--- config.mk ---
export PLATFORM = asap7
export DESIGN_NAME = io_clock_sequencer
export DESIGN_NICKNAME = d
export VERILOG_FILES = /design/src/rtl/io_clock_pkg.sv /design/src/rtl/io_clock_prescaler.sv /design/src/rtl/io_clock_sequencer.sv
export SDC_FILE = /design/constraint.sdc
export NUM_CORES = 1
export LEC_CHECK = 0
export ABC_CLOCK_PERIOD_IN_PS = 200
export BUFFER_PORTS_ARGS = -buffer_cell BUFx2_ASAP7_75t_R
export CAP_MARGIN = 15
export CORE_MARGIN = 1.5
export CORE_UTILIZATION = 47
export CORNER = TC
export DETAILED_ROUTE_END_ITERATION = 16
export PLACE_DENSITY = 0.76
export SLEW_MARGIN = 20
export SYNTH_ARGS = -nofsm -noshare
export SYNTH_HDL_FRONTEND = slang
export SYNTH_SLANG_ARGS = --single-unit
--- constraint.sdc ---
# times in ps, capacitances in fF
create_clock -name CLK -period 200 [get_ports CLK]
set_clock_uncertainty 20 [all_clocks]
set_input_delay 40 -clock CLK [delete_from_list [all_inputs] [get_ports CLK]]
set_output_delay 40 -clock CLK [all_outputs]
set_load 2 [all_outputs]
--- src/rtl/io_clock_pkg.sv ---
// Shared definitions for the Amiga timing-enable sequencer.
// The package holds the E-clock phase constants, the E-phase type, and
// a helper function that sizes the master-clock prescaler.
package io_clock_pkg;

    // Number of 7 MHz ticks in one CIA E-clock period.
    localparam int E_PHASES     = 10;
    // First E-phase in which ECLK is high (6 low phases, then 4 high phases).
    localparam int E_HIGH_START = 6;

    typedef logic [3:0] e_phase_t;

    localparam e_phase_t E_LAST = e_phase_t'(E_PHASES - 1);
    localparam e_phase_t E_HIGH = e_phase_t'(E_HIGH_START);

    // Bits needed to count 0..div-1. The counter keeps at least one bit,
    // so that DIV=1 still has a well-formed (always zero) register.
    function automatic int prescaler_width(input int div);
        return (div <= 1) ? 1 : $clog2(div);
    endfunction

endpackage

--- src/rtl/io_clock_prescaler.sv ---
// Master-clock prescaler for the timing-enable sequencer.
// Counts 0..DIV-1 while RUN is high and holds its value while RUN is low.
// Ports:
//   CLK     in  master clock, rising edge
//   RESET_N in  synchronous active-low reset
//   RUN     in  1 = count advances, 0 = count frozen
//   RESYNC  in  synchronous restart of the count
//   tick    out high in a cycle whose rising edge is a 7 MHz tick
module io_clock_prescaler
    import io_clock_pkg::*;
#(
    parameter int DIV = 4
) (
    input  logic CLK,
    input  logic RESET_N,
    input  logic RUN,
    input  logic RESYNC,
    output logic tick
);

    localparam int             W    = prescaler_width(DIV);
    localparam logic [W-1:0]   LAST = W'(DIV - 1);

    logic [W-1:0] cnt_q;
    logic [W-1:0] cnt_d;

    // The tick is decoded from the registered count and RUN only. The
    // sequencer registers every output on it, so no input reaches an output
    // without passing through a flop. With DIV=1, LAST is 0 and the tick
    // follows RUN.
    assign tick = RUN && (cnt_q == LAST);

    // NOTE: every signal written in always_comb gets a default first.
    // Otherwise a path that skips the assignment infers a latch.
    always_comb begin
        cnt_d = cnt_q;
        if (RUN) begin
            cnt_d = tick ? '0 : cnt_q + 1'b1;
        end
    end

    // NOTE: sequential state uses non-blocking assignments only. Every flop
    // then samples pre-edge values, whatever order the blocks are evaluated in.
    always_ff @(posedge CLK) begin
        if (!RESET_N || RESYNC) begin
            cnt_q <= '0;
        end else begin
            cnt_q <= cnt_d;
        end
    end

endmodule

--- src/rtl/io_clock_sequencer.sv ---
// Amiga timing-enable sequencer. It derives, from the master CLK, the 7 MHz
// enable, the colour clock (CCK), and the CIA E-clock (1/10 of 7 MHz,
// 6 phases low and 4 phases high). Downstream blocks gate their logic on
// these enables. All outputs are registered.
// Ports:
//   CLK        in  master clock, rising edge
//   RESET_N    in  synchronous active-low reset
//   RUN        in  1 = advance, 0 = freeze (levels hold, pulses drop)
//   RESYNC     in  synchronous phase restart (same register effect as reset)
//   C7M_EN     out one-cycle pulse per 7 MHz tick
//   CCK        out colour-clock level, toggles on each tick
//   CCK_RISE   out pulse in the first cycle in which CCK reads 1
//   CCK_FALL   out pulse in the first cycle in which CCK reads 0
//   ECLK       out E-clock level
//   ECLK_RISE  out pulse in the first cycle in which ECLK reads 1
//   ECLK_FALL  out pulse in the first cycle in which ECLK reads 0 (9->0 wrap only)
//   E_PHASE    out current E-phase, 0..9
module io_clock_sequencer
    import io_clock_pkg::*;
#(
    parameter int DIV = 4
) (
    input  logic       CLK,
    input  logic       RESET_N,
    input  logic       RUN,
    input  logic       RESYNC,
    output logic       C7M_EN,
    output logic       CCK,
    output logic       CCK_RISE,
    output logic       CCK_FALL,
    output logic       ECLK,
    output logic       ECLK_RISE,
    output logic       ECLK_FALL,
    output logic [3:0] E_PHASE
);

    logic tick;

    io_clock_prescaler #(.DIV(DIV)) u_prescaler (
        .CLK     (CLK),
        .RESET_N (RESET_N),
        .RUN     (RUN),
        .RESYNC  (RESYNC),
        .tick    (tick)
    );

    logic     c7m_en_q,    c7m_en_d;
    logic     cck_q,       cck_d;
    logic     cck_rise_q,  cck_rise_d;
    logic     cck_fall_q,  cck_fall_d;
    logic     eclk_q,      eclk_d;
    logic     eclk_rise_q, eclk_rise_d;
    logic     eclk_fall_q, eclk_fall_d;
    e_phase_t e_phase_q,   e_phase_d;
    e_phase_t e_phase_next;

    assign e_phase_next = (e_phase_q == E_LAST) ? '0 : e_phase_q + 4'd1;

    // On a tick, the E-clock level and its edge pulses are decoded from the
    // phase being entered. They therefore line up with E_PHASE in the same
    // cycle. On a non-tick edge, levels hold and pulses drop.
    always_comb begin
        c7m_en_d    = 1'b0;
        cck_d       = cck_q;
        cck_rise_d  = 1'b0;
        cck_fall_d  = 1'b0;
        eclk_d      = eclk_q;
        eclk_rise_d = 1'b0;
        eclk_fall_d = 1'b0;
        e_phase_d   = e_phase_q;
        if (tick) begin
            c7m_en_d    = 1'b1;
            cck_d       = ~cck_q;
            cck_rise_d  = ~cck_q;
            cck_fall_d  = cck_q;
            e_phase_d   = e_phase_next;
            eclk_d      = (e_phase_next >= E_HIGH);
            eclk_rise_d = (e_phase_next == E_HIGH);
            eclk_fall_d = (e_phase_next == '0);
        end
    end

    // RESYNC has the same effect as reset and overrides a coincident tick.
    // The clearing branch never raises ECLK_FALL, so the partial E period is
    // dropped silently.
    always_ff @(posedge CLK) begin
        if (!RESET_N || RESYNC) begin
            c7m_en_q    <= 1'b0;
            cck_q       <= 1'b0;
            cck_rise_q  <= 1'b0;
            cck_fall_q  <= 1'b0;
            eclk_q      <= 1'b0;
            eclk_rise_q <= 1'b0;
            eclk_fall_q <= 1'b0;
            e_phase_q   <= '0;
        end else begin
            c7m_en_q    <= c7m_en_d;
            cck_q       <= cck_d;
            cck_rise_q  <= cck_rise_d;
            cck_fall_q  <= cck_fall_d;
            eclk_q      <= eclk_d;
            eclk_rise_q <= eclk_rise_d;
            eclk_fall_q <= eclk_fall_d;
            e_phase_q   <= e_phase_d;
        end
    end

    assign C7M_EN    = c7m_en_q;
    assign CCK       = cck_q;
    assign CCK_RISE  = cck_rise_q;
    assign CCK_FALL  = cck_fall_q;
    assign ECLK      = eclk_q;
    assign ECLK_RISE = eclk_rise_q;
    assign ECLK_FALL = eclk_fall_q;
    assign E_PHASE   = e_phase_q;

endmodule

==> results of run 1 <==
==> layout make-up <==
type,count,share of cell area [%]
clock buffer,4,3.284
inverter,14,5.663
multi-input combinational,38,29.78
sequential,13,29.45
tap,30,6.795
timing repair buffer,35,25.03
==> cell families (layout without fill, tap and decap cells) <==
family                    after synthesis  after routing  synth area share (%)
and+or+nand+nor                        30             30                 32.32
xor gates and xnor gates                2              2                 3.723
DFF                                    13             13                 43.99
buffers and inverters                  16             53                 11.68
AOI/OAI and AO/OA                       6              6                 8.291
==> worst max-delay path: cells and delay by family, from the launching register on <==
kind | cells | cell delay, ps
buf+inv | 2 | 43
flops | 1 | 66
==> final timing paths <==
| kind | start | end | slack, ps | depth (start not counted) |
|---|---|---|---|---|
| worst max-delay path | E_PHASE[0] | E_PHASE[0] | -13 | 2 |
| worst min register to register | CCK | CCK_FALL | 50 | 2 |
| worst min-delay path | RUN | u_prescaler.cnt_q[0] | 8 | 4 |
| worst max register to register | E_PHASE[0] | E_PHASE[2] | -6 | 3 |
==> metrics by stage <==
step	power [mW]	instance area (sq um)	util, %
2_1_floorplan	0.08320	8.617	-
3_3_place_gp	0.08626	11.24	65.06
3_5_place_dp	0.08638	11.24	65.06
4_1_cts	0.1463	12.47	72.15
5_1_grt	0.1495	12.87	74.51
6_report	0.1467	12.87	74.51
==> registers in the layout, indices dropped and copies added, names as in the netlist <==
signal and flops:
E_PHASE 4, CCK_FALL 1, CCK_RISE 1, u_prescaler.cnt_q 2
CCK 1, ECLK_RISE 1, C7M_EN 1, ECLK_FALL 1
ECLK 1
==> per-layer routing <==
layer	part of all wire, %	routed length (um)
M7	0	0
M6	0	0
M5	4.3	7
M4	8.0	13
M3	46	75
M2	41	67
==> power by group through the flow <==
stage               logic (mW)  clock network, mW  registers [mW]
global placement       0.00567                  0          0.0806
floorplan              0.00253                  0          0.0807
global route           0.00624             0.0660          0.0773
detailed placement     0.00579                  0          0.0806
CTS                    0.00597             0.0631          0.0773
finish                 0.00600             0.0634          0.0772
==> repair_timing <==
action | CTS | global route
hold endpoints to repair | 0 | 0
pin swaps | 1 | 2
setup buffers | 8 | 2
endpoints found under the setup margin | 10 | 13
resized for setup | 4 | 8
==> cell usage in the layout (no fill, tap or decap) <==
cell,instances
AND2x2,4
AND3x1,6
AND3x2,4
AOI211x1,1
BUFx10,1
BUFx2,12
BUFx3,21
BUFx6f,5
DFFHQNx1,13
INVx1,8
INVx2,4
INVx3,2
NAND2x1,4
NOR2x1,4
OA21x2,3
OAI21x1,2
OR2x2,1
OR3x1,3
OR3x2,1
OR4x2,1
OR5x1,1
OR5x2,1
XNOR2x2,2
==> run summary, run 1 <==
TritonCTS clock tree - done
Sink Count - 13
# setup viols final - 8
# DRC - 0
Main synth FF type - DFFHQNx1
Comb power frac - 4.1%
cell row count - 15
cells taking the most area after synthesis - DFFHQNx1 44%, AND3x1 6.1%, AND3x2 4.7%
DR iter-0 viols - 7
TritonRoute pass-1 iters - 2
post-detail-place hpwl - 110.5 um
post-synthesis cell area - 8.617 sq um
depth of the CTS H-tree - 1
max_slew headroom - 82.87%
post-route insts no fill - 134
Clock Power Share - 43.3%
WP data arrival - 153 ps
via/cell ratio - 4.963
WL/cell - 1.216 um
NetSw - 0.03050 mW
top-count cell post-synth - DFFHQNx1
switching share of power - 20.79%
Seq/Total Area, Yosys - 43.99%
Slew @ Worst Pin - 54.82 ps
Starting Density - 49.88%
Worst-Skew Late Latency - 44 ps
Final Critical Period - 213.1 ps
Synth top area share - 43.99%
final hold violations - 0
worst path cell trace - INVx1 > BUFx3
Worst Setup Start Kind - register
total core area - 17.28 sq um
CP endpoint kind - primary output
RSZ-0062 raised after global routing - true
GRT overflow - 0
share of layout cells above drive strength 1 - 59.62%
die area - 53.01 sq um
Area Overhead vs Synth - 49.40%
critical path's slowest cell - DFFHQNx1
Commonest cells post-synth - 13 x DFFHQNx1, 9 x INVx1, 6 x AND3x1
total clock buffers created by CTS - 3
Post-Synthesis Cells - 67
syn_nets - 71
global-route wire length before repair - 258 um
Worst path max stage delay - 66 ps
worst hold slack - 7.871 ps
status - complete, but fails checks
leakage power - 15.61 nW
max-slew violation total from the final report - 0
Clk pin slew, worst setup/hold paths - 28 ps
vias in the first global route - 615
routed wire length - 163 um
area of the multi-input gates - 3.835 sq um
GP Congestion - 0.4839
Final ANT Viol Nets - 0
# diodes - 0
Setup TNS - -33.01 ps
hold_buf cts - 0
failing checks - negative setup slack
Max clock buf depth - 2
M4 Resource Use GR - 2.028%
MaxCap Viol Count - 0
Final WS setup - -13.06 ps
DP Cell Count - 120
sequential power share - 52.7%
M2 Use GR - 8.357%
GRT Util Overall - 4.116%
die height - 7.281 um
number of I/O pins - 15
#FFs+latches synth - 13
fmax - 4.693 GHz
Root Driver - BUFx2
Place WS - -9.368 ps
P per Cell Area - 11,390 nW/um^2
Async SR Flop Fraction - 0%
GRT M3 Usage - 7.485%
fillers - 94
Die X - 7.281 um
WP data required - 140 ps
Unique masters post-synth - 19
FF/Latch Area - 3.791 sq um
port bufs - 14
Final #Nets - 109
Crit Path Class - register to primary output
internal power - 0.1162 mW
detailed-route via count - 665
Hold Path Class - primary input to register
Max IR drop VDD - 4.275 mV
mean post-synth cell area - 0.1286 sq um
worst-path fanout max - 4
largest net degree at the start of global routing - 9
leading area contributor after synthesis - DFFHQNx1
warnings from Yosys - 1
Final Cycle Share - 106.5%
layer with the highest usage - M2
No activity file was read; power rests on OpenSTA's default activity.
==> run 2, diff against run 1 <==
CORE_UTILIZATION = 40   (was 47)
CTS_CLUSTER_DIAMETER = 5   (was unset)
PLACE_DENSITY = 0.67   (was 0.76)
==> run 2 against run 1 <==
The run still ends with negative setup slack unresolved. Largest cell class unchanged. Final cell count is 1.5% lower. Core utilization fell by 12 points. First-iteration DRC count rose to 6.3 times the previous value. Largest power group unchanged. Combinational power fell by 11%. Hold slack gained 14 ps. Cell area down 4.2%. Highest routed layer unchanged. Worst setup slack gained 4.5 ps. Maximum frequency rose by 2.2%. Power fell by 13%. Flip-flop and latch count did not move. Clock power decreased by 29%. Critical path depth unchanged.
==> run summary, run 2 (synthesized netlist as in run 1, its figures left out) <==
Final ANT Viol Nets - 0 (unchanged)
hold_buf cts - 0 (unchanged)
GRT overflow - 0 (unchanged)
Final Cycle Share - 104.3% (-2.3 points)
detailed-route via count - 627 (-5.7%)
worst path cell trace - INVx1 > BUFx3
worst-path fanout max - 4 (unchanged)
TritonCTS clock tree - done
share of layout cells above drive strength 1 - 58.00% (-1.6 points)
M3 WL - 71 um (-5.3%)
# diodes - 0 (unchanged)
die area - 58.38 sq um (+10%)
WP data arrival - 149 ps (-5 ps)
M2 wire length - 63 um (-6.0%)
Worst-Skew Late Latency - 41 ps (-3 ps)
Max clock buf depth - 2 (unchanged)
Starting Density - 43.46% (-6.4 points)
vias in the first global route - 654 (+6.3%)
failing checks - negative setup slack
DP Cell Count - 123 (+2.5%)
Hold Path Class - primary input to register
Sink Count - 13 (unchanged)
Worst path max stage delay - 64 ps (-2 ps)
TritonRoute pass-1 iters - 2 (unchanged)
GRT Util Overall - 3.548% (-0.57 points)
port bufs - 14 (unchanged)
total core area - 19.83 sq um (+15%)
Max IR drop VDD - 4.012 mV (-6.1%)
cell row count - 16 (+1)
post-detail-place hpwl - 115.2 um (+4.3%)
Die X - 7.641 um (+4.9%)
die height - 7.641 um (+4.9%)
global-route wire length before repair - 266 um (+3.1%)
GP Congestion - 0.4608 (-4.8%)
fmax - 4.796 GHz (+2.2%)
post-route insts no fill - 132 (-1.5%)
Design Power - 0.1279 mW (-13%)
DR WL M4 - 8 um (-38%)
Setup TNS - -12.29 ps (+20.72 ps)
Final #Nets - 105 (-3.7%)
final hold violations - 0 (unchanged)
WL/cell - 1.167 um (-4.1%)
Final WS setup - -8.516 ps (+4.546 ps)
CP endpoint kind - primary output
largest net degree at the start of global routing - 9 (unchanged)
critical path's slowest cell - DFFHQNx1
Final Critical Period - 208.5 ps (-4.546 ps)
Place WS - -7.828 ps (+1.541 ps)
Largest delay share family, worst path - flip-flops
P per Cell Area - 10,370 nW/um^2 (-9.0%)
number of I/O pins - 15 (unchanged)
WP data required - 140 ps (about the same)
max reg flops - 4 (unchanged)
MaxCap Viol Count - 0 (unchanged)
# setup viols final - 4 (-4)
Crit Path Class - register to primary output
depth of the CTS H-tree - 1 (unchanged)
Clk pin slew, worst setup/hold paths - 24 ps (-4 ps)
Root Driver - BUFx2
Worst Setup Start Kind - register
RSZ-0062 raised after global routing - true
leakage power - 14.24 nW (-8.8%)
routed wire length - 154 um (-5.5%)
max-slew violation total from the final report - 0 (unchanged)
Area Overhead vs Synth - 43.14%
DR iter-0 viols - 44 (+37)
via/cell ratio - 4.750 (-4.3%)
status - complete, but fails checks
max_slew headroom - 82.17% (-0.70 points)
commonest non-fill, non-tap cells in the layout - 19 x BUFx3, 13 x DFFHQNx1, 13 x BUFx2, 8 x INVx1, 6 x AND3x1
CP Buf/Inv Count - 2 (unchanged)
Slew @ Worst Pin - 57.06 ps (+2.242 ps)
# DRC - 0 (unchanged)
total clock buffers created by CTS - 3 (unchanged)
most common cell after layout, fill and taps aside - BUFx3
[run 2: final timing paths]
kind	cells past startpoint	slack, ps	start	end
worst max-delay path	2	-9	E_PHASE[0]	E_PHASE[0]
worst min-delay path	3	22	RESYNC	E_PHASE[0]
worst max register to register	3	-1	u_prescaler.cnt_q[1]	E_PHASE[2]
worst min register to register	1	36	CCK	CCK_FALL
[run 2: per-layer routing]
layer  part of all wire, %  up-vias  GRT usage [%]
M1                       -      279              -
M2                      41      314          7.165
M5                     6.5        0          2.224
M7                       0        -              0
M6                       0        0              0
M4                     5.2       12          1.482
M3                      46       22          6.606
[run 2: per-stage QoR]
stage	hold WS, ps	area, sq um	utilization (%)
after floorplan	32.46	8.617	-
after global placement	33.02	11.33	57.13
after CTS	21.98	12.07	60.88
final	21.51	12.33	62.21
after detailed placement	33.59	11.33	57.13
after global routing	21.68	12.33	62.21
[run 2: what timing repair did]
| action | in CTS | in global routing |
|---|---|---|
| setup endpoints to repair | 9 | 12 |
| setup buffers | 5 | 2 |
| pin swaps | 4 | 0 |
| resized for setup | 6 | 3 |
| endpoints found under the hold margin | 0 | 0 |
[run 2: layout make-up]
type / count / area (sq um)
repair buffers: 31 / 2.756
well taps: 32 / 0.9331
clock buffers: 4 / 0.2916
flip-flops and latches: 13 / 3.791
inverters: 14 / 0.7290
fillers: 117 / 7.494
multi-input cells: 38 / 3.835
[run 2: worst min-delay path: stages]
cell    delay [ps]
BUFx2           15
NOR2x1          21
AND3x1          22
[run 2: report_power, final]
group / internal (mW) / total [mW] / leakage [nW] / switching (mW)
registers: 0.0769 / 0.0773 / 2.85 / 0.000395
logic: 0.00261 / 0.00535 / 11.1 / 0.00272
clock network: 0.0203 / 0.0453 / 0.273 / 0.0250
==> run 3, diff against run 2 <==
CORE_MARGIN = 2   (was 1.5)
CTS_CLUSTER_DIAMETER = 40   (was 5)
SETUP_SLACK_MARGIN = 20.0   (was unset)
==> run 3 against run 2 <==
The run still ends with negative setup slack unresolved. Critical path depth is 1 higher. Clock power increased by 38%. Cell area rose by 11%. Critical endpoint is now E_PHASE[1]. Maximum frequency shrank 2.1%. Highest routed layer unchanged. Critical path type unchanged. Count of clock-buffer cells in the layout did not move. Hold slack worse by 1.3 ps. Flip-flop and latch count unchanged. Largest cell class is now buffers.
==> run summary, run 3 (synthesized netlist as in run 1, its figures left out) <==
detailed-route via count - 683 (+8.9%)
sequential power share - 52.8% (-7.6 points)
vias in the first global route - 682 (+4.3%)
Clk pin slew, worst setup/hold paths - 26 ps (+2 ps)
routed wire length - 167 um (+8.4%)
worst hold slack - 20.21 ps (-1.298 ps)
Clock Power Share - 42.8% (+7.4 points)
Crit Path Class - register to primary output
cell row count - 16 (unchanged)
internal power - 0.1166 mW (+17%)
die area - 74.67 sq um (+28%)
max reg flops - 4 (unchanged)
global-route wire length before repair - 290 um (+9.0%)
CP endpoint kind - primary output
WHS Endpoint - C7M_EN
FF/Latch Area - 3.791 sq um (unchanged)
number of I/O pins - 15 (unchanged)
GRT overflow - 0 (unchanged)
leakage power - 17.59 nW (+24%)
die height - 8.641 um (+13%)
Max IR drop VDD - 4.818 mV (+20%)
Final #Nets - 115 (+9.5%)
fillers - 108 (-7.7%)
Max clock buf depth - 2 (unchanged)
max_slew headroom - 82.15% (about the same)
Design Area, Final - 13.68 sq um (+11%)
# diodes - 0 (unchanged)
r2r setup slk - -4 ps (-3 ps)
P per Cell Area - 10,710 nW/um^2 (+3.2%)
WP data required - 140 ps (about the same)
Final Cycle Share - 106.5% (+2.2 points)
Starting Density - 43.97% (+0.52 points)
post-detail-place hpwl - 118.1 um (+2.5%)
GP Congestion - 0.5050 (+9.6%)
DR iter-0 viols - 13 (-70%)
Worst Setup Start Kind - register
final hold violations - 0 (unchanged)
status - complete, but fails checks
area of the multi-input gates - 3.835 sq um (unchanged)
largest net degree at the start of global routing - 9 (unchanged)
Worst-Skew Late Latency - 43 ps (about the same)
Place WS - -7.638 ps (+0.1895 ps)
Area Overhead vs Synth - 58.71%
WP data arrival - 153 ps (+4 ps)
worst-path fanout max - 2 (-2)
failing checks - negative setup slack
Post-DP Area - 11.42 sq um (+0.77%)
final core utilization - 69.79% (+7.6 points)
Root Driver - BUFx2
depth of the CTS H-tree - 1 (unchanged)
Hold Path Depth - 4 (+1)
Die X - 8.641 um (+13%)
Design Power - 0.1464 mW (+14%)
max-slew violation total from the final report - 0 (unchanged)
R2R cell count - 3 (unchanged)
NetSw - 0.02982 mW (+6.0%)
most common cell after layout, fill and taps aside - BUFx3
TritonCTS clock tree - done
port bufs - 14 (unchanged)
Worst R2R Start - E_PHASE[0]
commonest non-fill, non-tap cells in the layout - 31 x BUFx3, 13 x DFFHQNx1, 7 x INVx1, 7 x BUFx6f
GRT Util Overall - 2.993% (-0.56 points)
Critical path origin - E_PHASE[1]
MaxCap Viol Count - 0 (unchanged)
share of layout cells above drive strength 1 - 62.73% (+4.7 points)
Comb power frac - 4.4% (+0.2 points)
# setup viols final - 8 (+4)
hold wc startpoint - RESYNC
Sink Count - 13 (unchanged)
via/cell ratio - 4.810 (+1.3%)
RSZ-0062 raised after global routing - true
Final Critical Period - 213.0 ps (+4.448 ps)
Hold Path Class - primary input to register
Slew @ Worst Pin - 57.11 ps (+0.04242 ps)
Final ANT Viol Nets - 0 (unchanged)
# DRC - 0 (unchanged)
TritonRoute pass-1 iters - 2 (unchanged)
total core area - 19.60 sq um (-1.2%)
switching share of power - 20.36% (-1.6 points)
fmax - 4.696 GHz (-2.1%)
Final WS setup - -12.96 ps (-4.448 ps)
total clock buffers created by CTS - 3 (unchanged)
WL/cell - 1.176 um (+0.80%)
reg-to-reg endpoint - E_PHASE[2]
==> run 3: cell type report <==
| type | count | share of cell area, % |
|---|---|---|
| clock buffer | 4 | 3.092 |
| timing repair buffer | 41 | 28.89 |
| multi-input combinational | 38 | 28.04 |
| sequential | 13 | 27.72 |
| inverter | 14 | 5.437 |
| tap | 32 | 6.823 |
==> run 3: power groups by stage <==
stage / sequential [mW] / combinational [mW] / clock [mW]
after floorplan: 0.0807 / 0.00253 / 0
after global placement: 0.0806 / 0.00618 / 0
after detailed placement: 0.0806 / 0.00624 / 0
after CTS: 0.0772 / 0.00647 / 0.0637
after global routing: 0.0772 / 0.00680 / 0.0661
final: 0.0772 / 0.00646 / 0.0627
==> run 3: per-stage QoR <==
step / setup TNS (ps) / cells
2_1_floorplan: -19.80 / 67
3_3_place_gp: -22.83 / 124
3_5_place_dp: -26.80 / 124
4_1_cts: -41.64 / 139
5_1_grt: -110.1 / 142
6_report: -44.56 / 142
==> run 3: worst max-delay path by stage <==
| stage | endpoint | slack (ps) | cells after the start |
|---|---|---|---|
| 6_report | E_PHASE[1] | -13 | 3 |
| 5_1_grt | E_PHASE[1] | -20 | 3 |
| 4_1_cts | E_PHASE[1] | -13 | 3 |
| 3_5_place_dp | E_PHASE[2] | -8 | 5 |
| 3_3_place_gp | E_PHASE[2] | -7 | 5 |
| 2_1_floorplan | ECLK_FALL | -6 | 3 |
==> run 3: timing repair <==
item | 4_1_cts | 5_1_grt
pin swaps | 5 | 2
endpoints found under the setup margin | 23 | 23
gates resized for setup | 24 | 0
hold buffers | 0 | 0
gates cloned | 0 | 0
setup buffers | 11 | 3
==> run 3: layer usage <==
layer  share of wire [%]  track usage [%]  routed length, um
M2                    41            6.247                 69
M3                    44            5.093                 74
M4                   9.0            1.769                 15
M5                   4.2            1.683                  7
M6                     0                0                  0
M7                     0                0                  0
==> run 3: critical path, stage by stage, from the launching register on <==
cell and delay (ps):
DFFHQNx1 62, INVx2 13, BUFx6f 19, BUFx6f 16
